File: src/rtl/shift_add_multiplier.sv
// Sequential unsigned NxN shift-and-add multiplier with a start/busy/done handshake.
// Optional macro SHIFT_ADD_MULT_EARLY_TERM_EN: leave CALC once the remaining multiplier bits are zero.
module shift_add_multiplier #(
    parameter int N = 8
) (
    input  logic             Clk,
    input  logic             Rst,
    input  logic             Start,
    input  logic [N-1:0]     A,
    input  logic [N-1:0]     B,
    output logic             Busy,
    output logic             Done,
    output logic [2*N-1:0]   Product
);

    localparam int CW = $clog2(N + 1);
    localparam logic [CW-1:0] LAST_CNT = CW'(N - 1);
    localparam logic [CW-1:0] CNT_ONE  = CW'(1);

    typedef enum logic [1:0] {
        IDLE = 2'd0,
        CALC = 2'd1,
        DONE = 2'd2
    } state_t;

    state_t           state_q;
    logic [2*N-1:0]   mcand_q;
    logic [2*N-1:0]   acc_q;
    logic [2*N-1:0]   acc_d;
    logic [2*N-1:0]   product_q;
    logic [N-1:0]     mplier_q;
    logic [N-1:0]     mplier_d;
    logic [CW-1:0]    cnt_q;
    logic             busy_q;
    logic             done_q;
    logic             last_d;

    // Per-cycle partial-product add and the CALC exit condition.
    always_comb begin
        acc_d    = acc_q;
        mplier_d = mplier_q >> 1;
        if (mplier_q[0]) begin
            acc_d = acc_q + mcand_q;
        end else begin
            acc_d = acc_q;
        end
`ifdef SHIFT_ADD_MULT_EARLY_TERM_EN
        last_d = (cnt_q == LAST_CNT) || (mplier_d == {N{1'b0}});
`else
        last_d = (cnt_q == LAST_CNT);
`endif
    end

    // Control FSM and datapath registers; reset has priority over Start.
    always_ff @(posedge Clk) begin
        if (Rst) begin
            state_q   <= IDLE;
            mcand_q   <= {(2*N){1'b0}};
            mplier_q  <= {N{1'b0}};
            acc_q     <= {(2*N){1'b0}};
            cnt_q     <= {CW{1'b0}};
            product_q <= {(2*N){1'b0}};
            busy_q    <= 1'b0;
            done_q    <= 1'b0;
        end else begin
            case (state_q)
                IDLE, DONE: begin
                    done_q <= 1'b0;
                    if (Start) begin
                        mcand_q  <= {{N{1'b0}}, A};
                        mplier_q <= B;
                        acc_q    <= {(2*N){1'b0}};
                        cnt_q    <= {CW{1'b0}};
                        busy_q   <= 1'b1;
                        state_q  <= CALC;
                    end else begin
                        busy_q   <= 1'b0;
                        state_q  <= IDLE;
                    end
                end
                CALC: begin
                    acc_q    <= acc_d;
                    mcand_q  <= mcand_q << 1;
                    mplier_q <= mplier_d;
                    cnt_q    <= cnt_q + CNT_ONE;
                    if (last_d) begin
                        product_q <= acc_d;
                        busy_q    <= 1'b0;
                        done_q    <= 1'b1;
                        state_q   <= DONE;
                    end else begin
                        busy_q    <= 1'b1;
                        done_q    <= 1'b0;
                        state_q   <= CALC;
                    end
                end
                default: begin
                    busy_q  <= 1'b0;
                    done_q  <= 1'b0;
                    state_q <= IDLE;
                end
            endcase
        end
    end

    assign Busy    = busy_q;
    assign Done    = done_q;
    assign Product = product_q;

endmodule

File: config.mk
export PLATFORM = ihp-sg13g2
export DESIGN_NAME = shift_add_multiplier
export DESIGN_NICKNAME = d
export VERILOG_FILES = /design/src/rtl/shift_add_multiplier.sv
export SDC_FILE = /design/constraint.sdc
export NUM_CORES = 1
export LEC_CHECK = 0
export BUFFER_PORTS_ARGS = -buffer_cell sg13g2_buf_1
export CELL_PAD_IN_SITES_DETAIL_PLACEMENT = 2
export CELL_PAD_IN_SITES_GLOBAL_PLACEMENT = 2
export CORE_UTILIZATION = 42
export DETAILED_ROUTE_END_ITERATION = 7
export GPL_ROUTABILITY_DRIVEN = 0
export PLACE_DENSITY = 0.85
export SYNTH_ARGS = -nofsm -noshare
export SYNTH_HDL_FRONTEND = slang
export SYNTH_SLANG_ARGS = --single-unit
File: constraint.sdc
create_clock -name Clk -period 4 [get_ports Clk]
set_input_delay 0.8 -clock Clk [delete_from_list [all_inputs] [get_ports Clk]]
set_output_delay 0.8 -clock Clk [all_outputs]
set_load 0.1 [all_outputs]
## Yosys cells after proc, flatten, opt, wreduce, memory -nomap -nowiden

Index checks and enable logic that the tools add are counted.

| operators by class | value |
|---|---|
| multiplexer cells | 16 |
| $add $sub $neg | 2 |
| reductions and logical operators | 6 |
| bitwise gates (word level) | 1 |
| eq/ne operators | 4 |

Operator list:

| kind | count |
|---|---|
| 16-bit case mux with 2 select lines | 2 |
| 16-bit 2-to-1 mux | 3 |
| 16-bit adder | 1 |
| 8-bit case mux with 2 select lines | 1 |
| 8-bit 2-to-1 mux | 1 |
| 4-bit case mux with 2 select lines | 1 |
| 4-bit by 1-bit adder with 4-bit output (second input constant) | 1 |
| 4-bit by 3-bit equality test with 1-bit output (second input constant) | 1 |
| 1-bit 2-to-1 mux | 4 |
| 4-bit 2-to-1 mux | 1 |
| 2-bit case mux with 2 select lines | 1 |
| 2-bit AND reduction | 2 |
| 2-bit OR reduction | 2 |
| 2-bit by 1-bit equality test with 1-bit output (second input constant) | 1 |
| 2-bit equality test (second input constant) | 1 |
| 2-bit logical NOT | 1 |
| 2-bit 2-to-1 mux | 1 |
| 2-bit inequality test (second input constant) | 1 |
| 1-bit case mux with 2 select lines | 1 |
| 2-bit nonzero test | 1 |
| 1-bit NOT | 1 |

| storage, ports and cells | value |
|---|---|
| input bits | 19 |
| output and inout port bits | 18 |
| bits in registers | 64 |

## Depth between registers and ports, before layout

Gate-level depths: netlist of run 1.

| logic depth | value |
|---|---|
| depth after elaboration | 4 |
| gate-level depth with buffers | 12 |
| mapped depth without buffers | 11 |

## Worst setup path after synthesis of run 1

Ideal clock, no wire load.

| timing path | value |
|---|---|
| kind | register to register |
| start point | reg mcand_q[1] |
| end point | reg acc_q[14] |
| period minus slack after synthesis | 1.790 ns |
| setup slack | 2.210 ns |
| arrival | 1.651 ns |
| stages on the path, launching flop included | 12 |
| cell sequence | dfrbpq_1 a22oi_1 o21ai_1 o21ai_1 a22oi_1 nor4_1 nor4_1 nor4_2 mux2_2 nand2_2 nand2_1 a221oi_1 |

| on the way | value |
|---|---|
| word-level cells in the longest chain between the ends | 3 |

Ends and longest elaborated chain:

| element | line | source |
|---|---|---|
| from (decl) | 27 | `logic [2*N-1:0] mcand_q;` |
| from (signal assigned) | 58 | `mcand_q <= {(2*N){1'b0}};` |
| from (signal assigned) | 70 | `mcand_q <= {{N{1'b0}}, A};` |
| from (signal assigned) | 83 | `mcand_q <= mcand_q << 1;` |
| 16-bit adder | 43 | `acc_d = acc_q + mcand_q;` |
| 16-bit 2-to-1 mux | 42 | `if (mplier_q[0]) begin` |
| 16-bit case mux with 2 select lines | 66 | `case (state_q)` |
| to (signal assigned) | 60 | `acc_q <= {(2*N){1'b0}};` |
| to (signal assigned) | 72 | `acc_q <= {(2*N){1'b0}};` |
| to (decl) | 28 | `logic [2*N-1:0] acc_q;` |

Every way passes these cells.
A chain may end at the register's enable or synchronous reset.

## Worst setup path in the final report of run 1

Same ends and word-level chain as after synthesis.

==> results of run 1 <==
routing by layer:
layer,GRT usage [%],vias to the layer above,share of wire [%]
Metal1,-,1805,-
Metal2,22.1,1568,58
Metal3,11.9,34,41
Metal4,0,0,1.3
Metal5,0,-,0
synth_stat cells:
library cell	number
buf_2	1
nand3_1	16
nor2b_1	5
mux2_2	2
and2_1	5
nand3b_1	6
nor2_1	79
nand2_1	54
xnor2_1	15
or2_2	1
and3_1	5
inv_2	1
inv_1	13
a21o_1	6
tiehi	1
a22oi_1	20
or4_2	1
xor2_1	6
buf_1	25
buf_8	1
nand4_1	4
and4_1	1
o21ai_1	27
nand2_2	1
or3_1	1
nor4_1	7
buf_4	10
dlygate4sd2_1	1
a221oi_1	2
nor3_1	11
or2_1	9
nor2_2	1
dfrbpq_1	63
nor4_2	1
nand2b_1	6
a21oi_1	61
registers in the layout, summed over array words and instances, names as in the netlist:
register and flops:
state_q 2, acc_q 16, cnt_q 4, Done 1
mcand_q 16, Product 16, mplier_q 8
per-stage QoR:
step	worst slack (ps)	area (um2)	power (mW)	hold slack (ps)	instances
floorplan	2210	7260	0.941	282	531
global placement	1820	7390	0.964	292	563
detailed placement	1780	7390	0.967	298	563
CTS	1760	7790	1.46	306	581
global route	1570	7790	1.50	326	581
finish	1760	7790	1.45	303	581
final timing paths:
path	depth (start not counted)	slack, ps	to
max	11	1760	acc_q[14]$_SDFFE_PP0P_
min	2	300	Product[4]$_SDFFE_PP0P_
max reg2reg	11	1760	acc_q[14]$_SDFFE_PP0P_
min reg2reg	2	300	Product[4]$_SDFFE_PP0P_
kinds of logic (layout without fill, tap and decap cells):
family                 after synthesis  after routing  synth area share, %
XOR/XNOR                            21             21                 4.48
other                                1             63                0.107
AO/OA/AOI/OAI                      116            116                 16.5
flip-flops                          63             63                 45.4
buffers and inverters               52            102                 6.64
multiplexers                         2              2                0.587
AND/OR/NAND/NOR                    214            214                 26.4
cells in the final DEF (no fill, tap or decap), types with 15 or more instances in the layout:
master    count
buf_1        70
nor2_1       79
xnor2_1      15
tiehi        63
a21oi_1      61
nand2_1      54
nand3_1      16
buf_8        16
dfrbpq_1     63
a22oi_1      20
o21ai_1      27
cell type report:
class                   instances  area (um2)
clock buffers                  17         392
clock inverters                 1        5.44
fillers                      1082        8020
flip-flops and latches         63        3090
multi-input cells             353        3260
inverters                      14        78.0
tie cells                      63         457
repair buffers                 70         508
critical path: cells and delay by family (launching register included):
family,cells,cell delay [ps]
AO/OA/AOI/OAI,5,840
flip-flops,1,220
multiplexers,1,250
AND/OR/NAND/NOR,5,790
power groups by stage:
stage               clock, mW  combinational, mW  sequential, mW
global route            0.530             0.0934           0.879
CTS                     0.499             0.0807           0.878
floorplan                   0             0.0576           0.884
finish                  0.487             0.0810           0.878
detailed placement          0             0.0799           0.887
global placement            0             0.0779           0.886
==> impl_metrics.json, run 1 <==
{
  "maxSlewViolCount": 0,
  "netlist_area_mm2": 0.00681,
  "ant_nets": 0,
  "die_h_um": 162,
  "ir_drop_mv": 3.71,
  "avgSynthCellArea_um2": 14.5,
  "ys_warn_count": 1,
  "drt_wl_total_um": 14900,
  "cp_max_fo": 5,
  "grt_pass1_wl_um": 24400,
  "final.setup.tns_ps": 0,
  "firstDrtPassIters": 4,
  "pwr-share-seq_pct": 60.7,
  "crit_required_ps": 4190,
  "netlist_top_cells_area": "dfrbpq_1, nor2_1, a21oi_1, nand2_1, o21ai_1",
  "first_iter_violations": 164,
  "coreArea_mm2": 0.0158,
  "clk_latency_ps": 340,
  "worstMarginPinSlew_ps": 440,
  "slew-limit-headroom_pct": 82.4,
  "switching_share_pct": 17.5,
  "arrival_ps": 2430,
  "via_per_inst": 5.86,
  "hold_violations": 0,
  "seq_area_frac_synth_pct": 45.4,
  "rows": 33,
  "cts_tree": "done",
  "cts_made_buffers": 17,
  "synth_top_area_share_pct": 45.4,
  "fanout_violations": 1,
  "critical_path.startpoint": "mcand_q[1]$_SDFFE_PP0P_",
  "violations": "fanout limit",
  "ys_ff_latch": 63,
  "finClkSkew_ps": 6.00,
  "p_switching_uw": 254,
  "clockRootBuffer": "buf_4",
  "combPwrFrac_pct": 5.6,
  "syn_inst": 469,
  "worstSetupPathType": "reg2reg",
  "fmax_mhz": 445,
  "wl_metal3_um": 6110,
  "antenna_found_initial": 0,
  "route.detailed.drc": 0,
  "htreeDepth": 4,
  "ctsHoldBuffers": 0,
  "cts_num_sinks": 63,
  "wl_per_cell_um": 25.7,
  "die_w_um": 162,
  "cts_buffer_depth": 2,
  "critPathSlowestCell": "nor4_1",
  "dp_hpwl_um": 11600,
  "syn2layout_area_growth_pct": 14.4,
  "start_kind": "flip-flop",
  "fin_crit_ps": 2240,
  "yosysTopAreaCell": "dfrbpq_1",
  "crit_chain": "a22oi_1, o21ai_1, o21ai_1, a22oi_1, nor4_1, nor4_1, nor4_2, mux2_2, nand2_2, nand2_1, a221oi_1",
  "dieArea_mm2": 0.0263,
  "timing.rr.start": "mcand_q[1]$_SDFFE_PP0P_",
  "wl_metal2_um": 8640,
  "diodes": 0,
  "port_buffers": 36,
  "cts_setup_buffers": 0,
  "max_cap_viol_count": 0,
  "final_core_util_pct": 49.3,
  "start_util_pct": 43.1,
  "setup_viol": 0,
  "clkTransAtPathRegs_ps": 30,
  "track_usage_pct": 8.20,
  "hold_start": "Product[4]$_SDFFE_PP0P_",
  "rsz0062_at_grt": "no",
  "grt_max_degree": 17,
  "internal-power_mw": 1.19,
  "hold_path.class": "reg2reg",
  "num_vias": 3407,
  "power_frac_clock_pct": 33.7,
  "synth.distinct_cells": 36,
  "cts-resized-gates": 0,
  "p_leak_nw": 510,
  "drive_gt1_share_pct": 4.30,
  "status": "complete, but fails checks",
  "nets": 601,
  "metal4_length_um": 187,
  "grt_pass1_vias": 3679,
  "powerDensity_mw_per_mm2": 186,
  "max_stage_delay_ps": 280,
  "ioPinCount": 37,
  "cp-end-kind": "flip-flop",
  "taps": 0,
  "fin_crit_sh_pct": 56.1,
  "overflow": 0
}
Note: power is estimated with default switching activity, not from simulation.
==> run 2, diff against run 1 <==
Settings changed: CORE_UTILIZATION 42 to 35, PLACE_DENSITY 0.85 to 0.75.
Clock period 4 ns to 1.84 ns, I/O delays scaled along.
==> impl_metrics.json, run 2 (same netlist as run 1, synthesis figures left out) <==
{
  "p_switching_uw": 682,
  "arrival_ps": 2250,
  "grt_max_degree": 17,
  "htreeDepth": 4,
  "r2r_end": "Product[13]$_SDFFE_PP0P_",
  "powerDensity_mw_per_mm2": 452,
  "dieArea_mm2": 0.0304,
  "cts_made_buffers": 17,
  "antenna_found_initial": 0,
  "diodes": 0,
  "fanout_violations": 1,
  "cp-end-kind": "flip-flop",
  "internal-power_mw": 3.25,
  "busiest_layer": "Metal2",
  "start_util_pct": 36.1,
  "clockRootBuffer": "buf_8",
  "rows": 36,
  "drt_wl_total_um": 17100,
  "fin_area_mm2": 0.00870,
  "violations": "fanout limit, setup timing",
  "crit_required_ps": 2020,
  "place_area_mm2": 0.00767,
  "grt_pass1_wl_um": 27300,
  "p_leak_nw": 659,
  "taps": 0,
  "hold_path.class": "in2reg",
  "clk_latency_ps": 310,
  "fill_cells": 1291,
  "cts_num_sinks": 63,
  "crit_chain": "a22oi_1, o21ai_1, o21ai_1, a22oi_1, buf_4, nor4_2, nor4_2, nor4_2, buf_1, mux2_2, xnor2_1, nor2_1, nor3_1",
  "ioPinCount": 37,
  "r2r_slack_ps": -220,
  "nets": 656,
  "hold_start": "B[7]",
  "setup_viol": 12,
  "timing.rr.start": "mcand_q[1]$_SDFFE_PP0P_",
  "combPwrFrac_pct": 5.1,
  "cts_buffer_depth": 2,
  "slew-limit-headroom_pct": 82.8,
  "first_iter_violations": 179,
  "fmax_mhz": 484,
  "grt_pass1_vias": 4026,
  "ant_nets": 0,
  "hold_ws_ps": 280,
  "firstDrtPassIters": 4,
  "start_kind": "flip-flop",
  "via_per_inst": 5.80,
  "crit_family": "simple AND/OR/NAND/NOR gates",
  "die_h_um": 174,
  "dp_hpwl_um": 12500,
  "fin_crit_sh_pct": 112,
  "global_route.usage.metal4_pct": 0,
  "ir_drop_mv": 9.65,
  "final_core_util_pct": 46.1,
  "max_cap_viol_count": 0,
  "power_frac_clock_pct": 46.4,
  "die_w_um": 174,
  "groute.layer.metal3.usage_pct": 11.8,
  "syn2layout_area_growth_pct": 27.8,
  "track_usage_pct": 7.91,
  "final_cell_mix": "buf_1, nor2_1, tiehi, dfrbpq_1, a21oi_1",
  "fin_crit_ps": 2060,
  "status": "complete, but fails checks",
  "finalWorstSetupSlack_ps": -225,
  "wl_per_cell_um": 26.8,
  "max_stage_delay_ps": 230,
  "worstMarginPinSlew_ps": 431,
  "port_buffers": 36,
  "final.setup.tns_ps": -1160,
  "finClkSkew_ps": 20.7,
  "path_buf_inv": 2,
  "switching_share_pct": 17.3,
  "coreArea_mm2": 0.0189,
  "drive_gt1_share_pct": 8.49,
  "overflow": 0,
  "place_ws_ps": -236,
  "clkTransAtPathRegs_ps": 30,
  "worstSetupPathType": "reg2reg",
  "cts_tree": "done",
  "layout_commonest_cell": "buf_1",
  "reg2reg_depth": 13,
  "critPathSlowestCell": "nor4_2",
  "use_metal2_pct": 20.8,
  "min_path_cells": 3,
  "rsz0062_at_grt": "yes",
  "cp_max_fo": 4,
  "hold_violations": 0,
  "pwr-share-seq_pct": 48.5,
  "num_vias": 3688,
  "maxSlewViolCount": 0,
  "crit_path_frequent_cell": "nor4_2",
  "route.detailed.drc": 0,
  "min_to": "mplier_q[7]$_SDFFE_PP0P_"
}
-- run 2: changes by cell type in the layout (fill, tap and decap cells not counted), moves of 5 or more --
cell	change
buf_16	+16
nor4_2	+6
a21oi_1	-5
buf_8	-15
dfrbpq_2	+5
dfrbpq_1	-5
buf_1	+48
a21oi_2	+5
buf_2	+5
nor4_1	-6
-- run 2: worst max-delay path by stage --
stage / startpoint / to / slack, ps / cells after the start
global placement: mcand_q[1]$_SDFFE_PP0P_ / acc_q[14]$_SDFFE_PP0P_ / -20 / 11
floorplan: mcand_q[1]$_SDFFE_PP0P_ / acc_q[14]$_SDFFE_PP0P_ / 50 / 11
global route: mcand_q[1]$_SDFFE_PP0P_ / Product[13]$_SDFFE_PP0P_ / -360 / 13
finish: mcand_q[1]$_SDFFE_PP0P_ / Product[13]$_SDFFE_PP0P_ / -220 / 13
CTS: mcand_q[0]$_SDFFE_PP0P_ / acc_q[13]$_SDFFE_PP0P_ / -40 / 13
detailed placement: mcand_q[1]$_SDFFE_PP0P_ / acc_q[14]$_SDFFE_PP0P_ / -240 / 11
-- run 2: cell type report --
cell class / instances / area (um2) / area share, %
Multi-Input combinational cell: 353 / 3380 / 38.9
Inverter: 14 / 78.0 / 0.897
Timing Repair Buffer: 125 / 931 / 10.7
Clock inverter: 1 / 5.44 / 0.0626
Tie cell: 63 / 457 / 5.26
Clock buffer: 17 / 749 / 8.61
Sequential cell: 63 / 3100 / 35.6
-- run 2: metal layers --
metal	wire, um	up-vias
Metal1	-	1908
Metal2	9670	1751
Metal3	7230	29
Metal4	157	0
Metal5	0	-
-- run 2: per-stage QoR --
step / std cells / total power, mW
detailed placement: 601 / 2.12
CTS: 634 / 3.96
global route: 636 / 4.06
global placement: 601 / 2.11
floorplan: 531 / 2.05
finish: 636 / 3.93
-- run 2: power by group through the flow --
| stage | sequential (mW) | combinational [mW] | clock, mW |
|---|---|---|---|
| after floorplan | 1.92 | 0.125 | 0 |
| after global placement | 1.92 | 0.189 | 0 |
| after detailed placement | 1.92 | 0.196 | 0 |
| after CTS | 1.91 | 0.198 | 1.86 |
| after global routing | 1.91 | 0.230 | 1.92 |
| final | 1.91 | 0.200 | 1.82 |
-- run 2: tightest hold or removal path, delay by kind of cell --
kind	cells	cell delay [ps]
buffers and inverters	1	50
AOI/OAI and AO/OA	1	70
and+or+nand+nor	1	40
-- run 2: repair_timing --
| action | in CTS | in global routing |
|---|---|---|
| setup buffers | 15 | 7 |
| pin swaps | 15 | 19 |
| endpoints found under the setup margin | 9 | 21 |
| gates resized for setup | 10 | 15 |
| hold buffers | 0 | 0 |
==> run 3, diff against run 2 <==
Settings changed: CORE_MARGIN set to 35.
==> impl_metrics.json, run 3 (same netlist as run 1, synthesis figures left out) <==
{
  "fill_cells": 1272,
  "ant_nets": 0,
  "fanout_violations": 1,
  "worstMarginPinSlew_ps": 433,
  "cts_made_buffers": 17,
  "fmax_mhz": 516,
  "crit_required_ps": 2010,
  "max_stage_delay_ps": 210,
  "slew-limit-headroom_pct": 82.7,
  "overflow": 0,
  "wl_per_cell_um": 29.0,
  "layout_commonest_cell": "buf_1",
  "route.detailed.drc": 0,
  "hold_path.class": "in2reg",
  "violations": "fanout limit, setup timing",
  "fin_crit_sh_pct": 105,
  "drt_wl_total_um": 18400,
  "clkTransAtPathRegs_ps": 30,
  "powerDensity_mw_per_mm2": 454,
  "finClkSkew_ps": 4.83,
  "htreeDepth": 4,
  "firstDrtPassIters": 5,
  "rsz0062_at_grt": "yes",
  "grt_pass1_wl_um": 28200,
  "ioPinCount": 37,
  "ctsHoldBuffers": 0,
  "place_ws_ps": -143,
  "fin_crit_ps": 1940,
  "cp_max_fo": 4,
  "crit_path_frequent_cell": "o21ai_1",
  "cts_tree": "done",
  "ir_drop_mv": 7.04,
  "crit_chain": "a22oi_1, o21ai_1, o21ai_1, a22oi_1, buf_4, buf_8, o21ai_1, o21ai_1, o21ai_1, xnor2_1, buf_1, a21oi_1, o21ai_1, a21oi_1",
  "worstSetupPathType": "reg2reg",
  "place_area_mm2": 0.00768,
  "die_h_um": 209,
  "die_w_um": 209,
  "nets": 653,
  "status": "complete, but fails checks",
  "start_util_pct": 35.9,
  "dp_hpwl_um": 12600,
  "grt_max_degree": 17,
  "start_kind": "flip-flop",
  "coreArea_mm2": 0.0189,
  "dieArea_mm2": 0.0439,
  "final_cell_mix": "buf_1, nor2_1, tiehi, dfrbpq_1, a21oi_1",
  "metal4_length_um": 721,
  "critPathSlowestCell": "dfrbpq_2",
  "max_cap_viol_count": 0,
  "final_core_util_pct": 46.0,
  "cts_num_sinks": 63,
  "syn2layout_area_growth_pct": 28.1,
  "clk_latency_ps": 300,
  "rows": 36,
  "wl_metal2_um": 9930,
  "arrival_ps": 2110,
  "diodes": 0,
  "hold_violations": 0,
  "wl_metal3_um": 7710,
  "track_usage_pct": 5.61,
  "antenna_found_initial": 0,
  "fin_area_mm2": 0.00872,
  "setup_viol": 10,
  "p_leak_nw": 668,
  "via_per_inst": 5.88,
  "cts_buffer_depth": 2,
  "drive_gt1_share_pct": 9.32,
  "maxSlewViolCount": 0,
  "cp-end-kind": "flip-flop",
  "grt_pass1_vias": 4014,
  "hold_ws_ps": 271,
  "num_vias": 3722,
  "finalWorstSetupSlack_ps": -96.9,
  "port_buffers": 36,
  "clockRootBuffer": "buf_8",
  "first_iter_violations": 195,
  "taps": 0
}
run 3: worst paths after layout:
check                        endpoint                     start  slack (ps)  cells after the start
min          mplier_q[7]$_SDFFE_PP0P_                      B[7]         270                      3
max            acc_q[10]$_SDFFE_PP0P_   mcand_q[1]$_SDFFE_PP0P_        -100                     14
max reg2reg    acc_q[10]$_SDFFE_PP0P_   mcand_q[1]$_SDFFE_PP0P_        -100                     14
min reg2reg  mplier_q[5]$_SDFFE_PP0P_  mplier_q[6]$_SDFFE_PP0P_         310                      2
run 3: layout make-up:
type,count,area (um2),area share [%]
clock buffer,17,749,8.60
clock inverter,1,5.44,0.0624
inverter,14,78.0,0.895
multi-input combinational,353,3400,39.0
sequential,63,3090,35.4
tie,63,457,5.24
timing repair buffer,122,943,10.8
run 3: through the flow:
step | std cells | power, mW | TNS (ps)
after floorplan | 531 | 2.05 | 0
after global placement | 601 | 2.11 | -2.56
after detailed placement | 601 | 2.12 | -707
after CTS | 640 | 3.97 | 0
after global routing | 633 | 4.08 | -2620
final | 633 | 3.96 | -537
run 3: critical path: cells and delay by family, from the launching register on:
kind                      cells  cell delay, ps
buffers and inverters         3             320
xor gates and xnor gates      1             180
DFF                           1             210
AOI/OAI and AO/OA            10            1090
run 3: report_power, final:
| group | internal [mW] | switching, mW |
|---|---|---|
| clock network | 1.30 | 0.546 |
| registers | 1.89 | 0.0187 |
| logic | 0.0577 | 0.145 |
run 3: what timing repair did:
| action | 4_1_cts | 5_1_grt |
|---|---|---|
| hold endpoints to repair | 0 | 0 |
| pin swaps | 19 | 29 |
| endpoints found under the setup margin | 9 | 25 |
| resized for setup | 5 | 22 |
| setup buffers | 21 | 3 |
run 3: metal layers:
metal	vias up	share of wire (%)	GRT usage, %
Metal1	1910	-	-
Metal2	1733	54	14.4
Metal3	79	42	8.57
Metal4	0	3.9	0.107
Metal5	-	0	0
